[src/rtl/egg_timer_pkg.sv]
// Shared definitions for the egg timer countdown controller:
// FSM state encodings and seconds-field constants.
package egg_timer_pkg;

  typedef enum logic [1:0] {
    ST_IDLE  = 2'd0,
    ST_RUN   = 2'd1,
    ST_PAUSE = 2'd2,
    ST_ALARM = 2'd3
  } state_e;

  localparam int                   SEC_WIDTH = 6;
  localparam logic [SEC_WIDTH-1:0] SEC_MAX   = 6'd59;

endpackage

[src/rtl/rise_edge_detect.sv]
// One-cycle strobe on each rising edge of a level input that is already
// synchronous to clk_i. Used for the 1 Hz second clock and reusable for buttons.
module rise_edge_detect (
  input  logic clk_i,
  input  logic reset_i,
  input  logic d_i,
  output logic pulse_o
);

  logic d_q;

  // Remember the previous level; cleared on reset so a high input right
  // after reset counts as an edge.
  always_ff @(posedge clk_i) begin
    if (reset_i) d_q <= 1'b0;
    else         d_q <= d_i;
  end

  assign pulse_o = d_i & ~d_q;

endmodule

[src/rtl/egg_timer_ctrl.sv]
// Egg timer countdown controller: minutes:seconds countdown driven by the
// 1 Hz square wave, with set/start/pause/clear buttons and an alarm at 0:00.
// Optional feature macro: ALARM_AUTO_CLEAR_EN -- when defined, the alarm
// returns to IDLE on its own after ALARM_SECONDS seconds.
//
// state    | meaning
// ---------+-----------------------------------------------------------
// ST_IDLE  | time editable with inc_min/inc_sec, start_stop launches run
// ST_RUN   | time decrements on each second tick
// ST_PAUSE | time held, start_stop resumes
// ST_ALARM | time at 0:00, start_stop reloads the preset and returns
module egg_timer_ctrl
  import egg_timer_pkg::*;
#(
`ifdef ALARM_AUTO_CLEAR_EN
  parameter int ALARM_SECONDS = 10,
`endif
  parameter int MAX_MINUTES = 99,
  localparam int MIN_WIDTH  = $clog2(MAX_MINUTES + 1)
) (
  input  logic                 clk_i,
  input  logic                 reset_i,
  input  logic                 sec_clk_i,
  input  logic                 start_stop_i,
  input  logic                 clear_i,
  input  logic                 inc_min_i,
  input  logic                 inc_sec_i,
  output logic [MIN_WIDTH-1:0] minutes_o,
  output logic [SEC_WIDTH-1:0] seconds_o,
  output logic                 running_o,
  output logic                 alarm_o,
  output logic [1:0]           state_o
);

  localparam logic [MIN_WIDTH-1:0] MIN_MAX = MIN_WIDTH'(MAX_MINUTES);

  logic tick;

  state_e               state_q, state_d;
  logic [MIN_WIDTH-1:0] min_q, min_d, pmin_q, pmin_d, dec_min;
  logic [SEC_WIDTH-1:0] sec_q, sec_d, psec_q, psec_d, dec_sec;
  logic                 running_q, alarm_q;
  logic                 time_zero, dec_zero;

`ifdef ALARM_AUTO_CLEAR_EN
  localparam int ACNT_W = $clog2(ALARM_SECONDS + 1);
  logic [ACNT_W-1:0] acnt_q, acnt_d, acnt_inc;
`endif

  rise_edge_detect u_sec_edge (
    .clk_i   (clk_i),
    .reset_i (reset_i),
    .d_i     (sec_clk_i),
    .pulse_o (tick)
  );

  // State, time, preset and registered status outputs.
  always_ff @(posedge clk_i) begin
    if (reset_i) begin
      state_q   <= ST_IDLE;
      min_q     <= '0;
      sec_q     <= '0;
      pmin_q    <= '0;
      psec_q    <= '0;
      running_q <= 1'b0;
      alarm_q   <= 1'b0;
`ifdef ALARM_AUTO_CLEAR_EN
      acnt_q    <= '0;
`endif
    end else begin
      state_q   <= state_d;
      min_q     <= min_d;
      sec_q     <= sec_d;
      pmin_q    <= pmin_d;
      psec_q    <= psec_d;
      running_q <= (state_d == ST_RUN);
      alarm_q   <= (state_d == ST_ALARM);
`ifdef ALARM_AUTO_CLEAR_EN
      acnt_q    <= acnt_d;
`endif
    end
  end

  // Next state and time; clear beats tick beats start_stop beats the inc buttons.
  always_comb begin
    state_d = state_q;
    min_d   = min_q;
    sec_d   = sec_q;
    pmin_d  = pmin_q;
    psec_d  = psec_q;
    dec_min = min_q;
    dec_sec = sec_q;
`ifdef ALARM_AUTO_CLEAR_EN
    acnt_d   = acnt_q;
    acnt_inc = acnt_q + ACNT_W'(1);
`endif

    if (sec_q != '0) begin
      dec_sec = sec_q - SEC_WIDTH'(1);
    end else begin
      dec_min = min_q - MIN_WIDTH'(1);
      dec_sec = SEC_MAX;
    end
    dec_zero  = (dec_min == '0) && (dec_sec == '0);
    time_zero = (min_q == '0) && (sec_q == '0);

    if (clear_i) begin
      state_d = ST_IDLE;
      min_d   = '0;
      sec_d   = '0;
    end else begin
      case (state_q)
        ST_IDLE: begin
          if (start_stop_i) begin
            // Starting from 0:00 would alarm immediately, so it is ignored.
            if (!time_zero) begin
              pmin_d  = min_q;
              psec_d  = sec_q;
              state_d = ST_RUN;
            end
          end else begin
            if (inc_min_i) min_d = (min_q == MIN_MAX) ? '0 : min_q + MIN_WIDTH'(1);
            if (inc_sec_i) sec_d = (sec_q == SEC_MAX) ? '0 : sec_q + SEC_WIDTH'(1);
          end
        end
        ST_RUN: begin
          if (tick) begin
            min_d = dec_min;
            sec_d = dec_sec;
            // Reaching 0:00 wins over a simultaneous pause request.
            if (dec_zero) begin
              state_d = ST_ALARM;
`ifdef ALARM_AUTO_CLEAR_EN
              acnt_d  = '0;
`endif
            end else if (start_stop_i) begin
              state_d = ST_PAUSE;
            end
          end else if (start_stop_i) begin
            state_d = ST_PAUSE;
          end
        end
        ST_PAUSE: begin
          if (start_stop_i) state_d = ST_RUN;
        end
        ST_ALARM: begin
`ifdef ALARM_AUTO_CLEAR_EN
          if (start_stop_i || (tick && (acnt_inc == ACNT_W'(ALARM_SECONDS)))) begin
            state_d = ST_IDLE;
            min_d   = pmin_q;
            sec_d   = psec_q;
          end else if (tick) begin
            acnt_d = acnt_inc;
          end
`else
          if (start_stop_i) begin
            state_d = ST_IDLE;
            min_d   = pmin_q;
            sec_d   = psec_q;
          end
`endif
        end
        default: state_d = ST_IDLE;
      endcase
    end
  end

  assign minutes_o = min_q;
  assign seconds_o = sec_q;
  assign running_o = running_q;
  assign alarm_o   = alarm_q;
  assign state_o   = state_q;

endmodule

[config.mk]
export PLATFORM = asap7
export DESIGN_NAME = egg_timer_ctrl
export DESIGN_NICKNAME = d
export VERILOG_FILES = /design/src/rtl/egg_timer_pkg.sv /design/src/rtl/rise_edge_detect.sv /design/src/rtl/egg_timer_ctrl.sv
export SDC_FILE = /design/constraint.sdc
export NUM_CORES = 1
export LEC_CHECK = 0
export BUFFER_PORTS_ARGS = -buffer_cell BUFx3_ASAP7_75t_R
export CORE_MARGIN = 3
export CORE_UTILIZATION = 33
export CORNER = TC
export CTS_CLUSTER_DIAMETER = 50
export DETAILED_ROUTE_END_ITERATION = 8
export HOLD_SLACK_MARGIN = 8.0
export PLACE_DENSITY_LB_ADDON = 0.2
export SLEW_MARGIN = 20
export SYNTH_ARGS = -nofsm -noshare
export SYNTH_HDL_FRONTEND = slang
export SYNTH_HIERARCHICAL = 1
export SYNTH_MINIMUM_KEEP_SIZE = 0
export SYNTH_SLANG_ARGS = --single-unit
[constraint.sdc]
# times in ps, capacitances in fF
create_clock -name clk_i -period 390 [get_ports clk_i]
set_input_delay 0 -clock clk_i [delete_from_list [all_inputs] [get_ports clk_i]]
set_output_delay 0 -clock clk_i [all_outputs]
set_load 1 [all_outputs]
---- Word level (Yosys, flattened, before mapping) ----
Index checks and enable logic that the tools add are counted.
storage, ports and cells
  register bits after elaboration ......... 31
  input bits .............................. 7
  logic and storage cells ................. 64
cells by class
  add/subtract/negate cells ............... 4
  equal/unequal tests ..................... 12
  muxes and demuxes ....................... 23
  bitwise gates (word level) .............. 4
  reductions and logical operators ........ 13
operators by type and width
  kind                                               count
  2-to-1 mux 7 bit                                   6
  2-to-1 mux 6 bit                                   6
  one-hot mux 7 bit (3 select lines)                 1
  one-hot mux 6 bit (3 select lines)                 1
  2-to-1 mux 2 bit                                   8
  logical NOT 7 bit                                  2
  logical NOT 6 bit                                  2
  != test 2 bit (second input constant)              5
  AND reduction 5 bit                                2
  one-hot mux 2 bit (4 select lines)                 1
  adder 7 x 1 -> 7 bit (second input constant)       1
  == test 7 bit (second input constant)              1
  subtractor 7 x 1 -> 7 bit (second input constant)  1
  adder 6 x 1 -> 6 bit (second input constant)       1
  == test 2 bit (second input constant)              3
  == test 6 bit (second input constant)              1
  nonzero test 6 bit                                 1
  subtractor 6 x 1 -> 6 bit (second input constant)  1
  == test 2 x 1 -> 1 bit (second input constant)     2
  AND reduction 4 bit                                1
  NOT 1 bit                                          3
  nonzero test 3 bit                                 1
  logical AND 1 bit                                  2
  logical NOT 2 bit                                  1
  other kinds (2)                                    2

---- Longest topological paths before layout ----
Gate-level depths: netlist (run 1).
  depth in word-level cells ............... 9
  mapped depth ............................ 8
  depth with buffers taken out ............ 7

---- Modules after synthesis ----
Netlist (run 1), hierarchy kept.
modules (own cells, without submodules)
  module            instances  cells each  area an instance (um2)
  egg_timer_ctrl    1          234         29.408
  rise_edge_detect  1          4           0.642

---- Least setup slack after synthesis (run 1) ----
Ideal clock, no wire load.
  path type ............................... reg-to-reg
  start point ............................. reg sec_q[3] (netlist: seconds_o[3])
  end point ............................... reg alarm_q (netlist: alarm_o)
  library setup time ...................... 20.5 ps
  arrival ................................. 289.3 ps
  required time ........................... 369.5 ps
  path slack .............................. 80.3 ps
  stages on the path, launching flop included .. 8
  period minus slack after synthesis ...... 309.7 ps
  path through ............................ DFFHQNx1 > BUFx6f > AND5x2 > AND4x1 > XNOR2x2 > AND5x2 > OA211x2 > AND4x2
between the ends
  longest elaborated chain between the ends .. 9
  elaborated cells between the ends (all ways) .. 16
  classes of those cells .................. add/sub: 1; eq/ne: 1; mux: 8; reduce/logical: 6
RTL lines
  item                                                                    RTL line                                    source
  start: declaration                                                      egg_timer_ctrl.sv:41                        logic [SEC_WIDTH-1:0] sec_q, sec_d, psec_q, psec_d, dec_sec;
  start signal: assignment                                                egg_timer_ctrl.sv:62                        sec_q <= '0;
  start signal: assignment                                                egg_timer_ctrl.sv:73                        sec_q <= sec_d;
  subtractor 6 x 1 -> 6 bit / nonzero test 6 bit (equally long branches)  egg_timer_ctrl.sv:99, egg_timer_ctrl.sv:98
  2-to-1 mux 6 bit / 2-to-1 mux 7 bit (equally long branches)             egg_timer_ctrl.sv:98                        if (sec_q != '0) begin
  logical NOT 6 bit / logical NOT 7 bit (equally long branches)           egg_timer_ctrl.sv:104                       dec_zero = (dec_min == '0) && (dec_sec == '0);
  logical AND 1 bit                                                       egg_timer_ctrl.sv:104
  2-to-1 mux 2 bit                                                        egg_timer_ctrl.sv:131                       if (dec_zero) begin
  2-to-1 mux 2 bit                                                        egg_timer_ctrl.sv:127                       if (tick) begin
  one-hot mux 2 bit (4 select lines) *                                    egg_timer_ctrl.sv:112                       case (state_q)
  2-to-1 mux 2 bit *                                                      egg_timer_ctrl.sv:107                       if (clear_i) begin
  == test 2 bit *                                                         egg_timer_ctrl.sv:77                        alarm_q <= (state_d == ST_ALARM);
  end signal: assignment                                                  egg_timer_ctrl.sv:77
  end: declaration                                                        egg_timer_ctrl.sv:42                        logic running_q, alarm_q;
Every way passes the cells marked *; elsewhere a longest branch is shown, timed or not.
A chain may end at the register's enable or synchronous reset.

---- Final worst setup path (run 1) ----
  start point ............................. reg sec_q[2] (netlist: seconds_o[2])
  end point ............................... reg alarm_q (netlist: alarm_o)
Same word-level chain as after synthesis.

==> results of run 1 <==
==> state kept, by name (all words and copies together), names as in the netlist <==
name,cells
alarm_o,1
minutes_o,7
pmin_q,7
psec_q,6
running_o,1
seconds_o,6
state_o,2
u_sec_edge/d_q,1
==> worst register-to-register path: stages (launching register included) <==
cell,delay [ps]
DFFHQNx1,84
AND5x2,58
AND4x1,37
XNOR2x2,27
AND5x2,43
OA211x2,33
AND4x2,36
==> report_power, final <==
part,switching [mW],internal (mW),leakage (nW),total [mW]
clock network,0.0320,0.0287,0.784,0.0607
registers,0.00424,0.100,6.85,0.105
logic,0.0248,0.0285,25.9,0.0533
total,0.0610,0.158,33.5,0.219
==> synth_stat cells, types with 2 or more instances <==
master     n  share of area
AND2x2    12          0.035
AND2x4     2         0.0097
AND3x1     8          0.023
AND4x1     3          0.010
AND5x2     2          0.019
AO21x1    13          0.038
AO221x1    5          0.024
AO22x1     3          0.013
AO32x1     2         0.0078
AOI211x1   2          0.012
AOI21x1    8          0.031
BUFx2     12          0.029
BUFx3      2         0.0058
BUFx4f     3          0.012
BUFx6f     2         0.0097
DFFHQNx1  31           0.30
INVx1     25          0.036
NAND2x1   22          0.064
NOR2x1     8          0.023
OA211x2   20          0.078
OA21x2    11          0.037
OAI21x1    6          0.023
OAI22x1    2         0.0097
OR2x2      6          0.017
OR3x1      4          0.012
XNOR2x2   12          0.064
XOR2x2     2          0.011
==> per-stage QoR <==
step / area (um^2) / std cells / hold WS, ps / setup slack, ps / total power [mW]
after floorplan: 30.0 / 238 / -4.31 / 80.3 / 0.152
after global placement: 33.0 / 317 / 18.1 / 64.5 / 0.160
after detailed placement: 33.0 / 317 / 18.2 / 61.7 / 0.160
after CTS: 34.6 / 338 / 9.84 / 59.4 / 0.221
after global routing: 34.6 / 338 / 11.0 / 47.8 / 0.227
final: 34.6 / 338 / 12.4 / 60.3 / 0.219
==> metal layers <==
layer	GRT usage	wire (um)	vias up	part of all wire
M7	0	0	-	0
M6	0	0	0	0
M5	0.00960	15	0	0.022
M4	0.0114	39	16	0.057
M3	0.0624	315	83	0.46
M2	0.0818	309	1243	0.45
M1	-	-	889	-
==> final timing paths <==
kind	endpoint	slack, ps	cells past startpoint
min	alarm_o$_SDFF_PP0_	12	5
min reg2reg	pmin_q[6]$_SDFFE_PP0P_	73	2
max	alarm_o$_SDFF_PP0_	60	6
max reg2reg	alarm_o$_SDFF_PP0_	60	6
==> layout make-up <==
| class | count | area share |
|---|---|---|
| sequential | 31 | 0.261 |
| inverter | 26 | 0.0333 |
| tap | 68 | 0.0573 |
| timing repair buffer | 43 | 0.103 |
| multi-input combinational | 162 | 0.525 |
| clock buffer | 8 | 0.0206 |
==> kinds of logic after synthesis <==
group | count (synthesis)
AOI/OAI and AO/OA | 75
and+or+nand+nor | 73
buffers and inverters | 45
xor gates and xnor gates | 14
DFF | 31
==> timing repair <==
action | in CTS | in global routing
hold buffers | 13 | 0
setup buffers | 0 | 0
hold endpoints to repair | 6 | 0
==> results.py, run 1 <==
metrics = {
    "synthesis": {
        "yosysSeqAreaShare": 0.301,
        "synth_cell_types": 37,
        "synth_comb_area_leader": "compound AO/OA/AOI/OAI gates",
        "syn-num-nets": 245,
        "synth_warnings": 33,
        "synth_area_um2": 30.0,
        "async_flop_share": 0,
        "yosys.area_share.simple": 0.240,
        "synth_xor_area_frac": 0.0747,
        "synth-compound-area-share": 0.290,
        "ys_seq_elements": 31,
        "synth_fa_ha_area_frac": 0,
        "ys.flop_type": "DFFHQNx1",
        "syn_area_per_cell_um2": 0.126,
        "syn_inst": 238,
    },
    "critical_path": {
        "cp_cell_sequence": "AND5x2, AND4x1, XNOR2x2, AND5x2, OA211x2, AND4x2",
        "cp.required_ps": 428,
        "path_max_fanout": 8,
        "critical_path_class": "reg2reg",
        "crit_path_frequent_cell": "AND5x2",
        "slowest_stage": "DFFHQNx1",
        "worstSetupEndpointType": "flip-flop",
        "start_kind": "flip-flop",
        "cp-startpoint": "seconds_o[2]$_SDFFE_PP0P_",
        "cp_top_family": "simple AND/OR/NAND/NOR gates",
        "slowest_delay_ps": 84,
        "arrival_ps": 368,
        "worst-path-buf-inv": 0,
        "r2r_start": "seconds_o[2]$_SDFFE_PP0P_",
    },
    "sta": {
        "fmax_ghz": 3.03,
        "timing.final.hold_violations": 0,
        "tightest_slew_ps": 115,
        "rsz0062_at_grt": "false",
        "finalCritPeriodShare": 0.845,
        "max_slew_margin": 0.642,
        "finalSetupTns_ps": 0,
        "clock-skew-final_ps": 4.95,
        "final-max-slew-violation-count": 0,
        "setup_viol": 0,
        "finalCriticalPeriod_ps": 330,
    },
    "layout": {
        "seq_area_um2": 9.04,
        "area_growth_syn_to_layout_pct": 15.2,
        "antenna_cells_inserted": 0,
        "n_fill_cell": 452,
        "final_cell_mix": "31 x DFFHQNx1, 30 x BUFx3, 25 x INVx1, 22 x NAND2x1",
        "mostFrequentLayoutCell": "DFFHQNx1",
        "multiInputGateArea_um2": 18.2,
        "drive_gt1_frac": 0.452,
        "final_net_count": 276,
        "post-route-util": 0.397,
    },
    "clock_tree": {
        "tritoncts": "built",
        "clock_path_buffers": 2,
        "cts-resized-gates": 0,
        "htreeDepth": 2,
        "cts-buffers-inserted": 5,
        "clock_latency_ps": 52,
        "cts_root_buf": "BUFx2",
        "path_clk_slew_ps": 29,
        "cts_sinks": 31,
    },
    "route": {
        "ant_nets": 0,
        "wl_um": 680,
        "wl_per_cell_um": 2.01,
        "drc": 0,
        "drtIter0Drc": 54,
        "first_pass_iters": 4,
        "viasPerCell": 6.60,
        "vias": 2231,
    },
    "hold_path": {
        "hold_start": "clear_i",
        "hold_class": "in2reg",
    },
    "pwr": {
        "power.density_mw_per_mm2": 6310,
        "leakage_nw": 33.5,
        "ir_drop_mv": 1.43,
    },
    "global_routing": {
        "first_global_vias": 2034,
        "grt_max_degree": 19,
        "grt.overflow.total": 0,
        "grt_first_pass_wirelength_um": 1070,
        "grt_usage": 0.0341,
    },
    "die": {
        "fp.coreArea_um2": 87.2,
        "dieArea_um2": 242,
        "io_pins": 24,
        "die_y_um": 15.5,
        "die_x_um": 15.5,
        "initial_core_util": 0.344,
        "std_cell_rows": 34,
    },
    "flow_run": {
        "drv_cap": 0,
    },
    "placed_design": {
        "hpwl_um": 506,
        "portBuffers": 23,
        "gp_congestion": 0.534,
    },
    "run_status": {
        "status": "complete, no violations",
    },
}
(Power assumes the default switching activity.)
==> run 2, diff against run 1 <==
clock period = 290 ps   (was 390 ps; I/O delays follow)
==> results.py, run 2 (same netlist as run 1, synthesis figures left out) <==
metrics = {
    "layout": {
        "n_fill_cell": 445,
        "final_cell_mix": "50 x BUFx3, 31 x DFFHQNx1, 25 x INVx1, 22 x NAND2x1, 20 x OA211x2",
        "final_net_count": 299,
        "seq_area_um2": 9.04,
        "antenna_cells_inserted": 0,
        "area_growth_syn_to_layout_pct": 22.6,
        "post-route-util": 0.422,
        "instances_no_fill": 361,
        "multiInputGateArea_um2": 18.2,
        "mostFrequentLayoutCell": "BUFx3",
        "fin_area_um2": 36.8,
        "drive_gt1_frac": 0.495,
    },
    "route": {
        "drc": 0,
        "route.m3.wl_um": 324,
        "vias": 2276,
        "first_pass_iters": 2,
        "ant_nets": 0,
        "routed-wl-m4_um": 46,
        "drtIter0Drc": 66,
        "wl_per_cell_um": 1.97,
        "wl_um": 712,
        "drt-m2-wl_um": 326,
        "viasPerCell": 6.30,
    },
    "sta": {
        "timing.final.hold_violations": 0,
        "setup_viol": 1,
        "rsz0062_at_grt": "true",
        "setup_slack_ps": -3.81,
        "hold_slack_ps": 10.5,
        "fmax_ghz": 3.40,
        "tightest_slew_ps": 97.0,
        "clock-skew-final_ps": 4.39,
        "finalCriticalPeriod_ps": 294,
        "max_slew_margin": 0.697,
        "finalCritPeriodShare": 1.01,
        "final-max-slew-violation-count": 0,
    },
    "die": {
        "die_x_um": 15.5,
        "initial_core_util": 0.344,
        "io_pins": 24,
        "dieArea_um2": 242,
        "die_y_um": 15.5,
        "std_cell_rows": 34,
        "fp.coreArea_um2": 87.2,
    },
    "pwr": {
        "switching_share": 0.289,
        "power.density_mw_per_mm2": 8090,
        "p_seq_frac": 0.467,
        "leakage_nw": 38.2,
        "pwr-share-clk": 0.265,
        "p_sw_uw": 86.0,
        "p_int_uw": 212,
        "ir_drop_mv": 2.06,
        "p_comb_frac": 0.268,
        "finalPower_uw": 298,
    },
    "placed_design": {
        "place_area_um2": 34.8,
        "portBuffers": 23,
        "gp_congestion": 0.530,
        "place_inst": 336,
        "hpwl_um": 525,
    },
    "clock_tree": {
        "cts_root_buf": "BUFx2",
        "cts-buffers-inserted": 5,
        "htreeDepth": 2,
        "clock_path_buffers": 2,
        "tritoncts": "built",
        "path_clk_slew_ps": 32,
        "clock_latency_ps": 52,
        "cts_sinks": 31,
    },
    "run_status": {
        "status": "complete, but fails checks",
        "violations": "setup timing",
    },
    "critical_path": {
        "critical_path_class": "reg2reg",
        "crit_path_frequent_cell": "AND5x2",
        "cp_top_family": "simple AND/OR/NAND/NOR gates",
        "cp_cell_sequence": "AND5x2, AND4x1, XNOR2x2, AND5x2, OA211x2, AND4x2",
        "r2r_start": "seconds_o[3]$_SDFFE_PP0P_",
        "cp-startpoint": "seconds_o[3]$_SDFFE_PP0P_",
        "slowest_stage": "DFFHQNx1",
        "path_max_fanout": 6,
        "slowest_delay_ps": 67,
        "worst-path-buf-inv": 0,
        "start_kind": "flip-flop",
        "arrival_ps": 337,
        "worstSetupEndpointType": "flip-flop",
        "cp.required_ps": 333,
    },
    "global_routing": {
        "first_global_vias": 2038,
        "grt_first_pass_wirelength_um": 1100,
        "grt_usage": 0.0355,
        "grt_max_degree": 19,
        "grt.overflow.total": 0,
    },
    "hold_path": {
        "hold_class": "in2reg",
        "hold_start": "clear_i",
    },
    "flow_run": {
        "drv_cap": 0,
    },
}
## run 2: changes by cell type in the layout (fill, tap and decap cells not counted)
cell / delta
AND2x2: -1
AND2x4: +1
BUFx10: -1
BUFx2: -1
BUFx3: +20
BUFx4f: +2
BUFx6f: +3
## run 2: power groups by stage
| stage | combinational (mW) | sequential (mW) | clock (mW) |
|---|---|---|---|
| after detailed placement | 0.0764 | 0.145 | 0 |
| after global routing | 0.0841 | 0.139 | 0.0839 |
| after global placement | 0.0763 | 0.145 | 0 |
| after CTS | 0.0802 | 0.139 | 0.0797 |
| after floorplan | 0.0614 | 0.144 | 0 |
| final | 0.0799 | 0.139 | 0.0790 |
## run 2: tightest hold or removal path: cells and delay by family
kind / cells / cell delay [ps]
AND/OR/NAND/NOR: 1 / 20
buffers and inverters: 4 / 61
## run 2: metrics by stage
step | worst slack, ps | setup TNS, ps
after floorplan | -12.2 | -60.2
after detailed placement | -6.53 | -6.53
final | -3.81 | -3.81
after global placement | -3.02 | -3.02
after global routing | -13.0 | -25.1
after CTS | -3.14 | -3.14
## run 2: worst paths after layout
kind                                    end  slack (ps)  depth (start not counted)
setup / recovery         alarm_o$_SDFF_PP0_          -4                          6
hold / removal           alarm_o$_SDFF_PP0_          11                          5
setup reg to reg         alarm_o$_SDFF_PP0_          -4                          6
hold reg to reg   seconds_o[4]$_SDFFE_PP0P_          74                          2
## run 2: layer usage
| metal | part of all wire | GRT usage | vias up |
|---|---|---|---|
| M4 | 0.065 | 0.0123 | 14 |
| M3 | 0.46 | 0.0650 | 83 |
| M1 | - | - | 935 |
| M7 | 0 | 0 | - |
| M2 | 0.46 | 0.0856 | 1244 |
| M6 | 0 | 0 | 0 |
| M5 | 0.020 | 0.00879 | 0 |
## run 2: final cells by class
cell class | instances | share of cell area
inverters | 26 | 0.0313
well taps | 68 | 0.0538
multi-input cells | 162 | 0.495
flip-flops and latches | 31 | 0.245
repair buffers | 66 | 0.156
clock buffers | 8 | 0.0182
## run 2: what timing repair did
| item | CTS | global route |
|---|---|---|
| endpoints found under the setup margin | 1 | 4 |
| hold endpoints to repair | 6 | 0 |
| pin swaps | 0 | 4 |
| setup buffers | 3 | 1 |
| gates resized for setup | 0 | 1 |
| hold buffers | 13 | 0 |
